==> src/rtl/uart_rx_deframer.sv <==
// 8N1 asynchronous serial receiver with a VALID/READY holding register and
// framing/overrun pulses. Define UART_RX_PARITY_EN to add an even-parity bit and PARITY_ERR.
module uart_rx_deframer #(
    parameter int CLKS_PER_BIT = 434,
    parameter int SYNC_STAGES  = 2
) (
    input  logic       CLK,
    input  logic       RST,
    input  logic       RX,
    output logic [7:0] DATA,
    output logic       VALID,
    input  logic       READY,
    output logic       FRAME_ERR,
    output logic       OVERRUN,
`ifdef UART_RX_PARITY_EN
    output logic       PARITY_ERR,
`endif
    output logic       BUSY
);

    localparam int CW = $clog2(CLKS_PER_BIT);
    localparam logic [CW-1:0] BAUD_ZERO = {CW{1'b0}};
    localparam logic [CW-1:0] BAUD_ONE  = CW'(1);
    localparam logic [CW-1:0] BAUD_LAST = CW'(CLKS_PER_BIT - 1);
    localparam logic [CW-1:0] BAUD_HALF = CW'(CLKS_PER_BIT / 2 - 1);

    typedef enum logic [2:0] {
        S_IDLE      = 3'd0,
        S_START     = 3'd1,
        S_DATA      = 3'd2,
        S_PARITY    = 3'd3,
        S_STOP      = 3'd4,
        S_WAIT_HIGH = 3'd5
    } state_e;

    logic [SYNC_STAGES-1:0] sync_q;
    logic                   rx_prev_q;
    logic                   rx_s;
    logic                   fall_s;

    state_e          state_q, state_d;
    logic [CW-1:0]   baud_q, baud_d;
    logic [2:0]      bit_idx_q, bit_idx_d;
    logic [7:0]      shift_q, shift_d;
    logic [7:0]      data_q, data_d;
    logic            valid_q, valid_d;
    logic            ferr_q, ferr_d;
    logic            ovr_q, ovr_d;
    logic            busy_q, busy_d;
    logic            deliver_s;
`ifdef UART_RX_PARITY_EN
    logic            par_q, par_d;
    logic            perr_q, perr_d;
`endif

    assign rx_s   = sync_q[SYNC_STAGES-1];
    assign fall_s = rx_prev_q & ~rx_s;

    // Even parity: data bits plus parity bit must hold an even number of ones.
    function automatic logic parity_bad(input logic [7:0] d, input logic p);
        parity_bad = ^{d, p};
    endfunction

    // RX synchroniser chain and the delayed copy used for falling-edge detection.
    always_ff @(posedge CLK or posedge RST) begin
        if (RST) begin
            sync_q    <= {SYNC_STAGES{1'b1}};
            rx_prev_q <= 1'b1;
        end else begin
            sync_q    <= {sync_q[SYNC_STAGES-2:0], RX};
            rx_prev_q <= rx_s;
        end
    end

    // Frame FSM: next state, baud/bit counters and shift register.
    always_comb begin
        state_d   = state_q;
        baud_d    = baud_q;
        bit_idx_d = bit_idx_q;
        shift_d   = shift_q;
        deliver_s = 1'b0;
        ferr_d    = 1'b0;
`ifdef UART_RX_PARITY_EN
        par_d     = par_q;
        perr_d    = 1'b0;
`endif
        case (state_q)
            S_IDLE: begin
                baud_d    = BAUD_ZERO;
                bit_idx_d = 3'd0;
                if (fall_s) begin
                    state_d = S_START;
                end else begin
                    state_d = S_IDLE;
                end
            end
            S_START: begin
                if (baud_q == BAUD_HALF) begin
                    baud_d    = BAUD_ZERO;
                    bit_idx_d = 3'd0;
                    if (rx_s == 1'b0) begin
                        state_d = S_DATA;
                    end else begin
                        state_d = S_IDLE;
                    end
                end else begin
                    baud_d = baud_q + BAUD_ONE;
                end
            end
            S_DATA: begin
                if (baud_q == BAUD_LAST) begin
                    baud_d             = BAUD_ZERO;
                    shift_d[bit_idx_q] = rx_s;
                    if (bit_idx_q == 3'd7) begin
`ifdef UART_RX_PARITY_EN
                        state_d = S_PARITY;
`else
                        state_d = S_STOP;
`endif
                    end else begin
                        bit_idx_d = bit_idx_q + 3'd1;
                    end
                end else begin
                    baud_d = baud_q + BAUD_ONE;
                end
            end
`ifdef UART_RX_PARITY_EN
            S_PARITY: begin
                if (baud_q == BAUD_LAST) begin
                    baud_d  = BAUD_ZERO;
                    par_d   = rx_s;
                    state_d = S_STOP;
                end else begin
                    baud_d = baud_q + BAUD_ONE;
                end
            end
`endif
            S_STOP: begin
                if (baud_q == BAUD_LAST) begin
                    baud_d = BAUD_ZERO;
                    if (rx_s == 1'b1) begin
                        state_d = S_IDLE;
`ifdef UART_RX_PARITY_EN
                        if (parity_bad(shift_q, par_q)) begin
                            perr_d = 1'b1;
                        end else begin
                            deliver_s = 1'b1;
                        end
`else
                        deliver_s = 1'b1;
`endif
                    end else begin
                        ferr_d  = 1'b1;
                        state_d = S_WAIT_HIGH;
                    end
                end else begin
                    baud_d = baud_q + BAUD_ONE;
                end
            end
            S_WAIT_HIGH: begin
                // A held-low break must release before another start can arm.
                if (rx_s == 1'b1) begin
                    state_d = S_IDLE;
                end else begin
                    state_d = S_WAIT_HIGH;
                end
            end
            default: begin
                state_d = S_IDLE;
            end
        endcase
    end

    // Holding register: load on delivery unless still full and not being drained.
    always_comb begin
        data_d  = data_q;
        valid_d = valid_q;
        ovr_d   = 1'b0;
        busy_d  = (state_d != S_IDLE);
        if (deliver_s) begin
            if (!valid_q || READY) begin
                data_d  = shift_q;
                valid_d = 1'b1;
            end else begin
                ovr_d = 1'b1;
            end
        end else if (valid_q && READY) begin
            valid_d = 1'b0;
        end else begin
            valid_d = valid_q;
        end
    end

    // State and output registers.
    always_ff @(posedge CLK or posedge RST) begin
        if (RST) begin
            state_q   <= S_IDLE;
            baud_q    <= BAUD_ZERO;
            bit_idx_q <= 3'd0;
            shift_q   <= 8'd0;
            data_q    <= 8'd0;
            valid_q   <= 1'b0;
            ferr_q    <= 1'b0;
            ovr_q     <= 1'b0;
            busy_q    <= 1'b0;
`ifdef UART_RX_PARITY_EN
            par_q     <= 1'b0;
            perr_q    <= 1'b0;
`endif
        end else begin
            state_q   <= state_d;
            baud_q    <= baud_d;
            bit_idx_q <= bit_idx_d;
            shift_q   <= shift_d;
            data_q    <= data_d;
            valid_q   <= valid_d;
            ferr_q    <= ferr_d;
            ovr_q     <= ovr_d;
            busy_q    <= busy_d;
`ifdef UART_RX_PARITY_EN
            par_q     <= par_d;
            perr_q    <= perr_d;
`endif
        end
    end

    assign DATA      = data_q;
    assign VALID     = valid_q;
    assign FRAME_ERR = ferr_q;
    assign OVERRUN   = ovr_q;
    assign BUSY      = busy_q;
`ifdef UART_RX_PARITY_EN
    assign PARITY_ERR = perr_q;
`endif

endmodule

==> config.mk <==
export PLATFORM = asap7
export DESIGN_NAME = uart_rx_deframer
export DESIGN_NICKNAME = d
export VERILOG_FILES = /design/src/rtl/uart_rx_deframer.sv
export SDC_FILE = /design/constraint.sdc
export NUM_CORES = 1
export LEC_CHECK = 0
export BUFFER_PORTS_ARGS = -buffer_cell BUFx2_ASAP7_75t_R
export CORE_ASPECT_RATIO = 0.75
export CORE_UTILIZATION = 60
export CORNER = WC
export CTS_BUF_LIST = BUFx16f_ASAP7_75t_R
export DETAILED_ROUTE_END_ITERATION = 10
export PLACE_DENSITY_LB_ADDON = 0.05
export SLEW_MARGIN = 20
export SYNTH_ARGS = -nofsm -noshare
export SYNTH_HDL_FRONTEND = slang
export SYNTH_SLANG_ARGS = --single-unit
==> constraint.sdc <==
# times in ps, capacitances in fF
create_clock -name CLK -period 535 [get_ports CLK]
set_input_delay 26.75 -clock CLK [delete_from_list [all_inputs] [get_ports CLK]]
set_output_delay 26.75 -clock CLK [all_outputs]
set_load 2 [all_outputs]
Word-level counts from Yosys, hierarchy flattened. Cells that the tools add are included.

Output and inout port bits: 12. Word-level logic and storage cells: 71. Bits of input ports: 4. Register bits: 38.

Reduce and logical (&&, ||, !) cells: 14. Magnitude comparators: 2. Bitwise gates (word level): 2. Equal/unequal tests: 11. Add/subtract/negate cells: 2. Multiplexer cells: 29.

Operators by type and width (count): 9-bit one-hot mux with 3 select lines (1); 3-bit two-way mux (8); 9-bit two-way mux (2); 3-bit one-hot mux with 5 select lines (1); 1-bit two-way mux (13); 9-bit by 1-bit adder with 9-bit output, second input constant (1); 3-bit equality test, second input constant (3); 9-bit by 8-bit equality test with 1-bit output, second input constant (1); 9-bit equality test, second input constant (1); 3-bit one-hot mux with 3 select lines (1); 3-bit nonzero test (3); 8-bit bitwise mux (1); 2-bit inequality test, second input constant (3); 2-bit AND reduction (3); 3-bit by 4-bit < comparator with 1-bit output, second input constant (1); 4-bit AND reduction (1); 3-bit by 1-bit adder with 3-bit output, second input constant (1); 1-bit demux with 3-bit select (1); 3-bit by 1-bit equality test with 1-bit output, second input constant (1); 3-bit by 2-bit equality test with 1-bit output, second input constant (1); 3-bit by 1-bit >= comparator with 1-bit output, second input constant (1); 3-bit zero test (1); 1-bit logical AND (2); 2-bit two-way mux (1); 7 further kinds (7).

Logic depth before layout (Yosys ltp). Gate-level depths: netlist of the first run.

Depth in word-level cells: 5. Depth in mapped cells: 8.

Worst setup path after synthesis of the first run. Ideal clock, no wire load.

Path type: register -> register. From: register baud_q[1]. To: register data_q[0] (netlist: DATA[0]). Stages on the path, launching flop included: 8. Data required time: 496.2 ps. Clock period less this slack: 425.4 ps. Slack: 109.6 ps. Arrival time: 386.6 ps. Path buffers: 2. Cell sequence: DFFASRHQNx1 > INVx1 > OR4x1 > BUFx8 > OR4x1 > BUFx3 > AND2x2 > AOI21x1.

Cells in the longest elaborated chain, start to end: 4.

Ends and longest elaborated chain: from (decl) (RTL line 42) `logic [CW-1:0] baud_q, baud_d;`; from (signal assigned) (RTL line 212) `baud_q <= baud_d;`; 9-bit equality test (RTL line 139) `if (baud_q == BAUD_LAST) begin`; 1-bit two-way mux (RTL line 139); 1-bit two-way mux (RTL line 87) `case (state_q)`; 2-bit AND reduction (no source line); to (signal assigned) (RTL line 215) `data_q <= data_d;`; to (decl) (RTL line 45) `logic [7:0] data_q, data_d;`.

Every way passes these cells. A chain may end at the register's enable or synchronous reset.

Worst setup path after layout of the first run.
From: register baud_q[3]. To: register data_q[2] (netlist: DATA[2]).

Same word-level chain as after synthesis.

==> results of run 1 <==
-- synth_stat cells, types with 2 or more instances --
cell	count	area, µm²
OA21x2	11	1.12
AND4x1	5	0.510
DFFASRHQNx1	38	14.4
XNOR2x2	5	0.802
OAI21x1	3	0.350
AOI21x1	10	1.17
OR3x1	10	0.875
OR5x2	4	0.525
BUFx2	4	0.292
OR4x1	4	0.408
NOR2x1	11	0.962
AND2x2	16	1.40
OR4x2	2	0.233
BUFx8	2	0.350
OA211x2	3	0.350
NOR3x1	3	0.481
BUFx3	5	0.437
BUFx6f	3	0.437
NAND2x1	10	0.875
INVx1	31	1.36
AND3x1	4	0.350
AO32x1	2	0.233
OR2x2	2	0.175
AND5x1	3	0.350
-- how the worst max path moves through the flow --
stage / start / endpoint / slack (ps) / cells after the start
floorplan: baud_q[1] / DATA[0] / 110 / 7
global placement: baud_q[3] / DATA[3] / 68 / 5
detailed placement: baud_q[3] / DATA[2] / 59 / 5
CTS: baud_q[3] / DATA[1] / 59 / 5
global route: baud_q[3] / DATA[1] / 44 / 5
finish: baud_q[3] / DATA[2] / 55 / 5
-- cells by family (layout without fill, tap and decap cells) --
logic type,Yosys count,in the layout,share of synthesized area (%)
XOR/XNOR,6,6,3.21
AO/OA/AOI/OAI,33,33,12.6
AND/OR/NAND/NOR,77,77,25.6
other,1,38,0.146
buffers and inverters,46,60,9.84
adder cells (fa/ha/maj),1,1,0.438
flip-flops,38,38,48.1
-- power breakdown --
group	total, mW	internal, mW	switching [mW]	leakage, nW
combinational	0.0319	0.0162	0.0154	241
clock	0.0749	0.0506	0.0243	36.1
sequential	0.0602	0.0539	0.00625	84.4
total	0.167	0.121	0.0460	361
-- flip-flops by register name, indices dropped and copies added (netlist names) --
signal     flops
BUSY           1
DATA           8
FRAME_ERR      1
OVERRUN        1
VALID          1
baud_q         9
bit_idx_q      3
rx_prev_q      1
shift_q        8
state_q        3
sync_q         2
-- layer usage --
layer | GRT usage, % | part of all wire [%] | wire length, µm
M2 | 19.9 | 41 | 202
M3 | 14.2 | 47 | 231
M4 | 2.88 | 10 | 51
M5 | 1.80 | 1.4 | 7
M6 | 0 | 0 | 0
M7 | 0 | 0 | 0
-- worst reg2reg max path: cells and delay by family, from the launching register on --
kind                   cells  stage delay (ps)
buffers and inverters      1               25
AO/OA/AOI/OAI              1               19
AND/OR/NAND/NOR            3              292
flip-flops                 1              109
-- cell type report --
class                      instances  area (µm²)  area share [%]
clock buffer                       5        1.60            4.64
timing repair buffer              22        1.60            4.64
tap                               44        1.28            3.71
tie                               38        1.66            4.80
inverter                          32        1.44            4.17
sequential                        38        14.4            41.6
multi-input combinational        117        12.5            36.2
clock inverter                     1      0.0583           0.169
==> results.cfg, run 1 <==
[run_status]
status = completed

[placed_design]
dp_hpwl_um = 371
portBuffers = 15
place_ws_ps = 59.1
dp.cells = 288
gp_congestion = 0.566
post_dp_cell_area_um2 = 32.7

[timing]
skew_ps = 2.85
whs_ps = 12.5
min_period_over_period_pct = 89.7
min_period_ps = 480
tightest_slew_ps = 163
fmax_mhz = 2080
fin_ws_ps = 55.2
rsz0062_at_grt = no
setup_tns_ps = 0
maxSlewViolCount = 0
relSlewSlack_pct = 49.1
hold_violations = 0
setup_viol = 0

[logic_synthesis]
async_flop_share_pct = 100
syn_avg_cell_area_um2 = 0.148
ys.warnings.count = 1
ys_seq_area_share_pct = 48.1
synth.ff_latch_count = 38
syn-cell-area_um2 = 29.9
synthFlopType = DFFASRHQNx1
netlist_instances = 202
yosysUniqueCellTypes = 35

[grt]
grt_start_max_net_pins = 25
grt-ovfl-total = 0
gr-usage-all-layers_pct = 7.84
grt_pass1_wl_um = 821
grt_pass1_vias = 1743

[drt]
postRouteAntennaNets = 0
drt_iter0_markers = 58
dr_total_vias = 1939
finalWirelength_um = 492
routedWlPerCell_um = 1.66
drc = 0
firstDrtPassIters = 2
via_per_inst = 6.53

[cells_and_area]
final_util_pct = 71.9
layout.cells.non_filler = 297
layout-drive-gt1-share_pct = 31.2
final_cell_mix = DFFASRHQNx1, TIEHIx1, INVx1
diodes = 0
nFillCells = 241
fin_area_um2 = 34.6
area_growth_pct = 15.6
nets = 258

[critical_path]
crit_path_end_kind = flip-flop
arrival_ps = 499
cp_slowest_stage_delay_ps = 128
r2r-end = DATA[2]
r2r-start = baud_q[3]
critPathBufInv = 1
cp-start-kind = flip-flop
crit_chain = INVx3 > OR5x1 > OR4x1 > AND2x2 > AOI21x1
ff2ff_path_depth = 5
slowest_stage = OR5x1
cpLargestDelayFamily = simple AND/OR/NAND/NOR gates
cp.required_ps = 554
r2r_setup_slack_ps = 55
cp_max_fo = 12
worst-setup-path-type = flip-flop to flip-flop

[pwr]
ir_worst_vdd_v = 0.00265
leakage_nw = 361
power_mw = 0.167
power_density_nw_per_um2 = 4830

[min_path]
hold_path_class = primary input to async pin

[clocking]
cts_sinks = 38
cts.path.max_buffers = 2
worstSkewPairLatency_ps = 55
numCtsBuffers = 5
htree_levels = 2
cts_setup_buffers = 0
cts-root-buf = BUFx16f
cts_tree = built
ctsResizeCount = 0
clkTransAtPathRegs_ps = 14
cts_hold_buf = 2

[floorplanning]
rows = 22
die_w_um = 10.2
core_area_um2 = 48.1
die_area_um2 = 82.4
die_h_um = 8.12
pin_count = 16
start_util_pct = 62.2

[flow_run]
drv_cap = 0
Note: power is estimated with default switching activity, not from simulation.
==> inputs of run 2 (changes only) <==
--- a/config.mk
+++ b/config.mk
@@ -6,11 +6,12 @@
 export NUM_CORES = 1
 export LEC_CHECK = 0
 export BUFFER_PORTS_ARGS = -buffer_cell BUFx2_ASAP7_75t_R
-export CORE_ASPECT_RATIO = 0.75
+export CORE_ASPECT_RATIO = 0.6
 export CORE_UTILIZATION = 60
 export CORNER = WC
 export CTS_BUF_LIST = BUFx16f_ASAP7_75t_R
 export DETAILED_ROUTE_END_ITERATION = 10
+export MAX_ROUTING_LAYER = M5
 export PLACE_DENSITY_LB_ADDON = 0.05
 export SLEW_MARGIN = 20
 export SYNTH_ARGS = -nofsm -noshare
==> run 2 against run 1 <==
  * Sequential share of layout area about the same
  * Core utilization grew 2.5 points
  * Setup slack got worse by 5.6 ps
  * Total power grew 1.9%
  * Critical path type unchanged
  * Largest cell class unchanged
==> results.cfg, run 2 (same netlist as run 1, synthesis figures left out) <==
[pwr]
leakage_nw = 364
ir_worst_vdd_v = 0.00256
power_mw = 0.170
power_density_nw_per_um2 = 4920

[critical_path]
cp.required_ps = 555
worst-setup-path-type = flip-flop to flip-flop
arrival_ps = 505
cpLargestDelayFamily = simple AND/OR/NAND/NOR gates
critPathBufInv = 1
cp_slowest_stage_delay_ps = 127
slowest_stage = OR5x1
crit_chain = INVx3 > OR5x1 > OR4x1 > AND2x2 > AOI21x1
r2r-start = baud_q[3]
ff2ff_path_depth = 5
cp-start-kind = flip-flop
r2r_setup_slack_ps = 50
crit_path_end_kind = flip-flop
r2r-end = DATA[3]
cp_max_fo = 12

[placed_design]
place_ws_ps = 55.1
dp_hpwl_um = 379
gp_congestion = 0.608
dp.cells = 283
post_dp_cell_area_um2 = 32.6
portBuffers = 15

[timing]
skew_ps = 3.51
tightest_slew_ps = 172
setup_tns_ps = 0
maxSlewViolCount = 0
fin_ws_ps = 49.6
fmax_mhz = 2060
whs_ps = 14.2
setup_viol = 0
rsz0062_at_grt = no
min_period_over_period_pct = 90.7
relSlewSlack_pct = 46.3
hold_violations = 0
min_period_ps = 485

[grt]
gr-usage-all-layers_pct = 9.96
grt_pass1_wl_um = 819
grt_pass1_vias = 1679
grt_start_max_net_pins = 26
grt-ovfl-total = 0

[floorplanning]
die_h_um = 7.47
die_area_um2 = 83.1
start_util_pct = 64.3
pin_count = 16
rows = 19
core_area_um2 = 46.5
die_w_um = 11.1

[run_status]
status = completed

[clocking]
cts-root-buf = BUFx16f
worstSkewPairLatency_ps = 55
clkTransAtPathRegs_ps = 14
numCtsBuffers = 5
ctsResizeCount = 0
cts_hold_buf = 2
cts_tree = built
cts_setup_buffers = 0
htree_levels = 2
cts.path.max_buffers = 2
cts_sinks = 38

[cells_and_area]
largest-register = baud_q
final_cell_mix = DFFASRHQNx1, TIEHIx1, INVx1
final_util_pct = 74.4
nets = 259
area_growth_pct = 15.6
fin_area_um2 = 34.6
layout-drive-gt1-share_pct = 32.0
diodes = 0
largest_reg_flops = 9
layout.cells.non_filler = 294

[min_path]
hold_path_class = primary input to flip-flop
min_path_cells = 3
hold_end = VALID
hp-start = READY

[drt]
finalWirelength_um = 496
firstDrtPassIters = 2
drt_iter0_markers = 52
routedWlPerCell_um = 1.69
dr_total_vias = 1951
postRouteAntennaNets = 0
drc = 0
via_per_inst = 6.64

[flow_run]
drv_cap = 0
[run 2: cell type report]
class	count	area, µm²
tap	38	1.11
multi-input combinational	117	12.5
sequential	38	14.4
timing repair buffer	23	1.68
inverter	32	1.44
clock inverter	3	0.175
tie	38	1.66
fill	239	11.9
clock buffer	5	1.60
[run 2: how the worst max path moves through the flow]
stage	from	to	slack, ps	cells after the start
after floorplan	baud_q[1]	DATA[0]	110	7
after global placement	baud_q[3]	DATA[5]	66	5
after detailed placement	baud_q[3]	DATA[3]	55	5
after CTS	baud_q[3]	DATA[4]	55	5
after global routing	baud_q[3]	DATA[4]	41	5
final	baud_q[3]	DATA[3]	50	5
[run 2: report_power, final]
group | internal [mW] | total [mW] | switching [mW]
Combinational | 0.0169 | 0.0341 | 0.0169
Clock | 0.0514 | 0.0768 | 0.0254
Sequential | 0.0539 | 0.0592 | 0.00528
[run 2: layer usage]
layer | up-vias | part of all wire, % | track usage (%) | routed length, µm
M4 | 18 | 14 | 2.97 | 67
M3 | 135 | 41 | 12.0 | 203
M2 | 1060 | 44 | 21.6 | 218
M1 | 738 | - | - | -
M5 | 0 | 1.4 | 1.52 | 7
M6 | 0 | 0 | - | 0
M7 | - | 0 | - | 0
[run 2: worst register-to-register path: stages (launching register included)]
cell	delay (ps)
DFFASRHQNx1	109
INVx3	26
OR5x1	127
OR4x1	115
AND2x2	55
AOI21x1	20
==> inputs of run 3 (changes only) <==
--- a/config.mk
+++ b/config.mk
@@ -5,6 +5,7 @@
 export SDC_FILE = /design/constraint.sdc
 export NUM_CORES = 1
 export LEC_CHECK = 0
+export ABC_AREA = 1
 export BUFFER_PORTS_ARGS = -buffer_cell BUFx2_ASAP7_75t_R
 export CORE_ASPECT_RATIO = 0.6
 export CORE_UTILIZATION = 60
==> run 3 against run 2 <==
  * Die area rose by 7.2%
  * Largest power group unchanged
  * Sequential cell count did not move
  * Cell area rose by 11%
  * Core utilization rose by 0.48 points
  * Clock-buffer cell count did not move
  * Critical endpoint unchanged
==> results.cfg, run 3 <==
[critical_path]
critPathBufInv = 2
r2r-end = DATA[3]
slowest_stage = DFFASRHQNx1
cpLargestDelayFamily = simple AND/OR/NAND/NOR gates
ff2ff_path_depth = 8
r2r-start = baud_q[2]
arrival_ps = 482
worst-setup-path-type = flip-flop to flip-flop
cp_max_fo = 6
cp_slowest_stage_delay_ps = 117
cp.required_ps = 556
crit_chain = NAND2x2 > INVx2 > NAND3x1 > NOR2x2 > NAND3x1 > BUFx2 > OAI21x1 > OAI21x1
r2r_setup_slack_ps = 73
crit_path_end_kind = flip-flop
cp-start-kind = flip-flop

[placed_design]
dp.cells = 324
portBuffers = 15
gp_congestion = 0.597
dp_hpwl_um = 429
post_dp_cell_area_um2 = 36.5

[logic_synthesis]
ys.warnings.count = 1
yosysUniqueCellTypes = 28
synth.ff_latch_count = 38
netlist_instances = 232
yosys-top-cells-area = DFFASRHQNx1, OAI21x1, INVx1
yosysTopAreaCellShare_pct = 44.0
syn_avg_cell_area_um2 = 0.141
synthFlopType = DFFASRHQNx1
synth_common_cells = INVx1, DFFASRHQNx1, OAI21x1
ys_seq_area_share_pct = 44.0
synth.most_common_cell = INVx1
synth.largest_area_cell = DFFASRHQNx1
async_flop_share_pct = 100
syn-cell-area_um2 = 32.7

[timing]
setup_viol = 0
setup_tns_ps = 0
rsz0062_at_grt = no
skew_ps = 2.90
relSlewSlack_pct = 46.5
maxSlewViolCount = 0
hold_violations = 0
fmax_mhz = 2170
min_period_over_period_pct = 86.3
whs_ps = 10.8
min_period_ps = 462
tightest_slew_ps = 171

[floorplanning]
core_area_um2 = 51.3
rows = 20
start_util_pct = 63.8
die_h_um = 7.72
die_area_um2 = 89.1
die_w_um = 11.5
pin_count = 16

[clocking]
cts-root-buf = BUFx16f
worstSkewPairLatency_ps = 55
cts_setup_buffers = 0
cts.path.max_buffers = 2
clkTransAtPathRegs_ps = 15
htree_levels = 2
cts_tree = built
numCtsBuffers = 5
cts_sinks = 38

[drt]
postRouteAntennaNets = 0
drc = 0
drt_iter0_markers = 34
dr_total_vias = 2095
finalWirelength_um = 535
firstDrtPassIters = 2
via_per_inst = 6.27
routedWlPerCell_um = 1.60

[cells_and_area]
area_growth_pct = 17.4
nFillCells = 276
largest_reg_flops = 9
fin_area_um2 = 38.4
diodes = 0
final_util_pct = 74.9
final_common_cell = INVx1
layout-drive-gt1-share_pct = 20.1
largest-register = baud_q
layout.cells.non_filler = 334
final_cell_mix = INVx1, DFFASRHQNx1, TIEHIx1
nets = 297

[grt]
gr-usage-all-layers_pct = 10.7
grt_pass1_vias = 1934
grt-ovfl-total = 0
grt_start_max_net_pins = 24
grt_pass1_wl_um = 927

[pwr]
leakage_nw = 378
power_density_nw_per_um2 = 4710
ir_worst_vdd_v = 0.00351

[flow_run]
drv_cap = 0

[min_path]
hold_path_class = primary input to async pin

[run_status]
status = completed
## run 3: changes by cell type after synthesis, sizes merged, moves of 6 or more
cell,delta
BUF,-11
OAI21,+34
NAND2,+11
OA21,-10
OR4,-6
INV,+20
NOR3,+6
NAND3,+7
NOR2,+15
AND2,-7
## run 3: worst max path at each step
| stage | cells after the start | startpoint | to |
|---|---|---|---|
| 6_report | 8 | baud_q[2] | DATA[3] |
| 2_1_floorplan | 8 | baud_q[2] | DATA[0] |
| 5_1_grt | 8 | baud_q[2] | DATA[7] |
| 3_3_place_gp | 8 | baud_q[2] | DATA[7] |
| 3_5_place_dp | 8 | baud_q[2] | DATA[3] |
| 4_1_cts | 8 | baud_q[2] | DATA[3] |
## run 3: cell families after synthesis
kind of cell	share of synthesized area (%)
flops	44.0
xor+xnor	0.490
simple gates	30.4
buf+inv	8.29
other cells	0.134
compound gates	16.3
fa+ha+maj	0.401
## run 3: where the power goes
| group | total (mW) | leakage (nW) | internal (mW) | switching (mW) |
|---|---|---|---|---|
| logic | 0.0429 | 261 | 0.0155 | 0.0272 |
| registers | 0.0612 | 80.6 | 0.0541 | 0.00703 |
| clock network | 0.0768 | 37.1 | 0.0513 | 0.0255 |
## run 3: cell type report
type,count,area (µm²),share of cell area (%)
Multi-Input combinational cell,138,15.6,40.5
Sequential cell,38,14.4,37.5
Inverter,52,2.39,6.22
Tie cell,38,1.66,4.33
Clock buffer,5,1.60,4.17
Timing Repair Buffer,20,1.46,3.80
Tap cell,40,1.17,3.04
Clock inverter,3,0.160,0.417
## run 3: stage by stage
step | setup slack [ps] | power (mW)
2_1_floorplan | 142 | 0.0988
3_3_place_gp | 84.6 | 0.104
6_report | 73.3 | 0.181
4_1_cts | 70.0 | 0.181
5_1_grt | 53.5 | 0.186
3_5_place_dp | 72.4 | 0.105
## run 3: per-layer routing
| metal | vias to the layer above | routed length (µm) | global-route usage [%] |
|---|---|---|---|
| M1 | 804 | - | - |
| M2 | 1120 | 236 | 22.6 |
| M3 | 158 | 212 | 13.3 |
| M4 | 13 | 77 | 2.76 |
| M5 | 0 | 8 | 1.71 |
| M6 | 0 | 0 | - |
| M7 | - | 0 | - |
## run 3: what timing repair did
action                                 in CTS  in global routing
endpoints found under the hold margin       1                  0
hold buffers                                2                  0
gates resized for setup                     0                  0
## run 3: worst reg2reg max path: cells and delay by family, from the launching register on
family	cells	stage delay, ps
simple gates	4	181
flops	1	117
buf+inv	2	85
compound gates	2	44
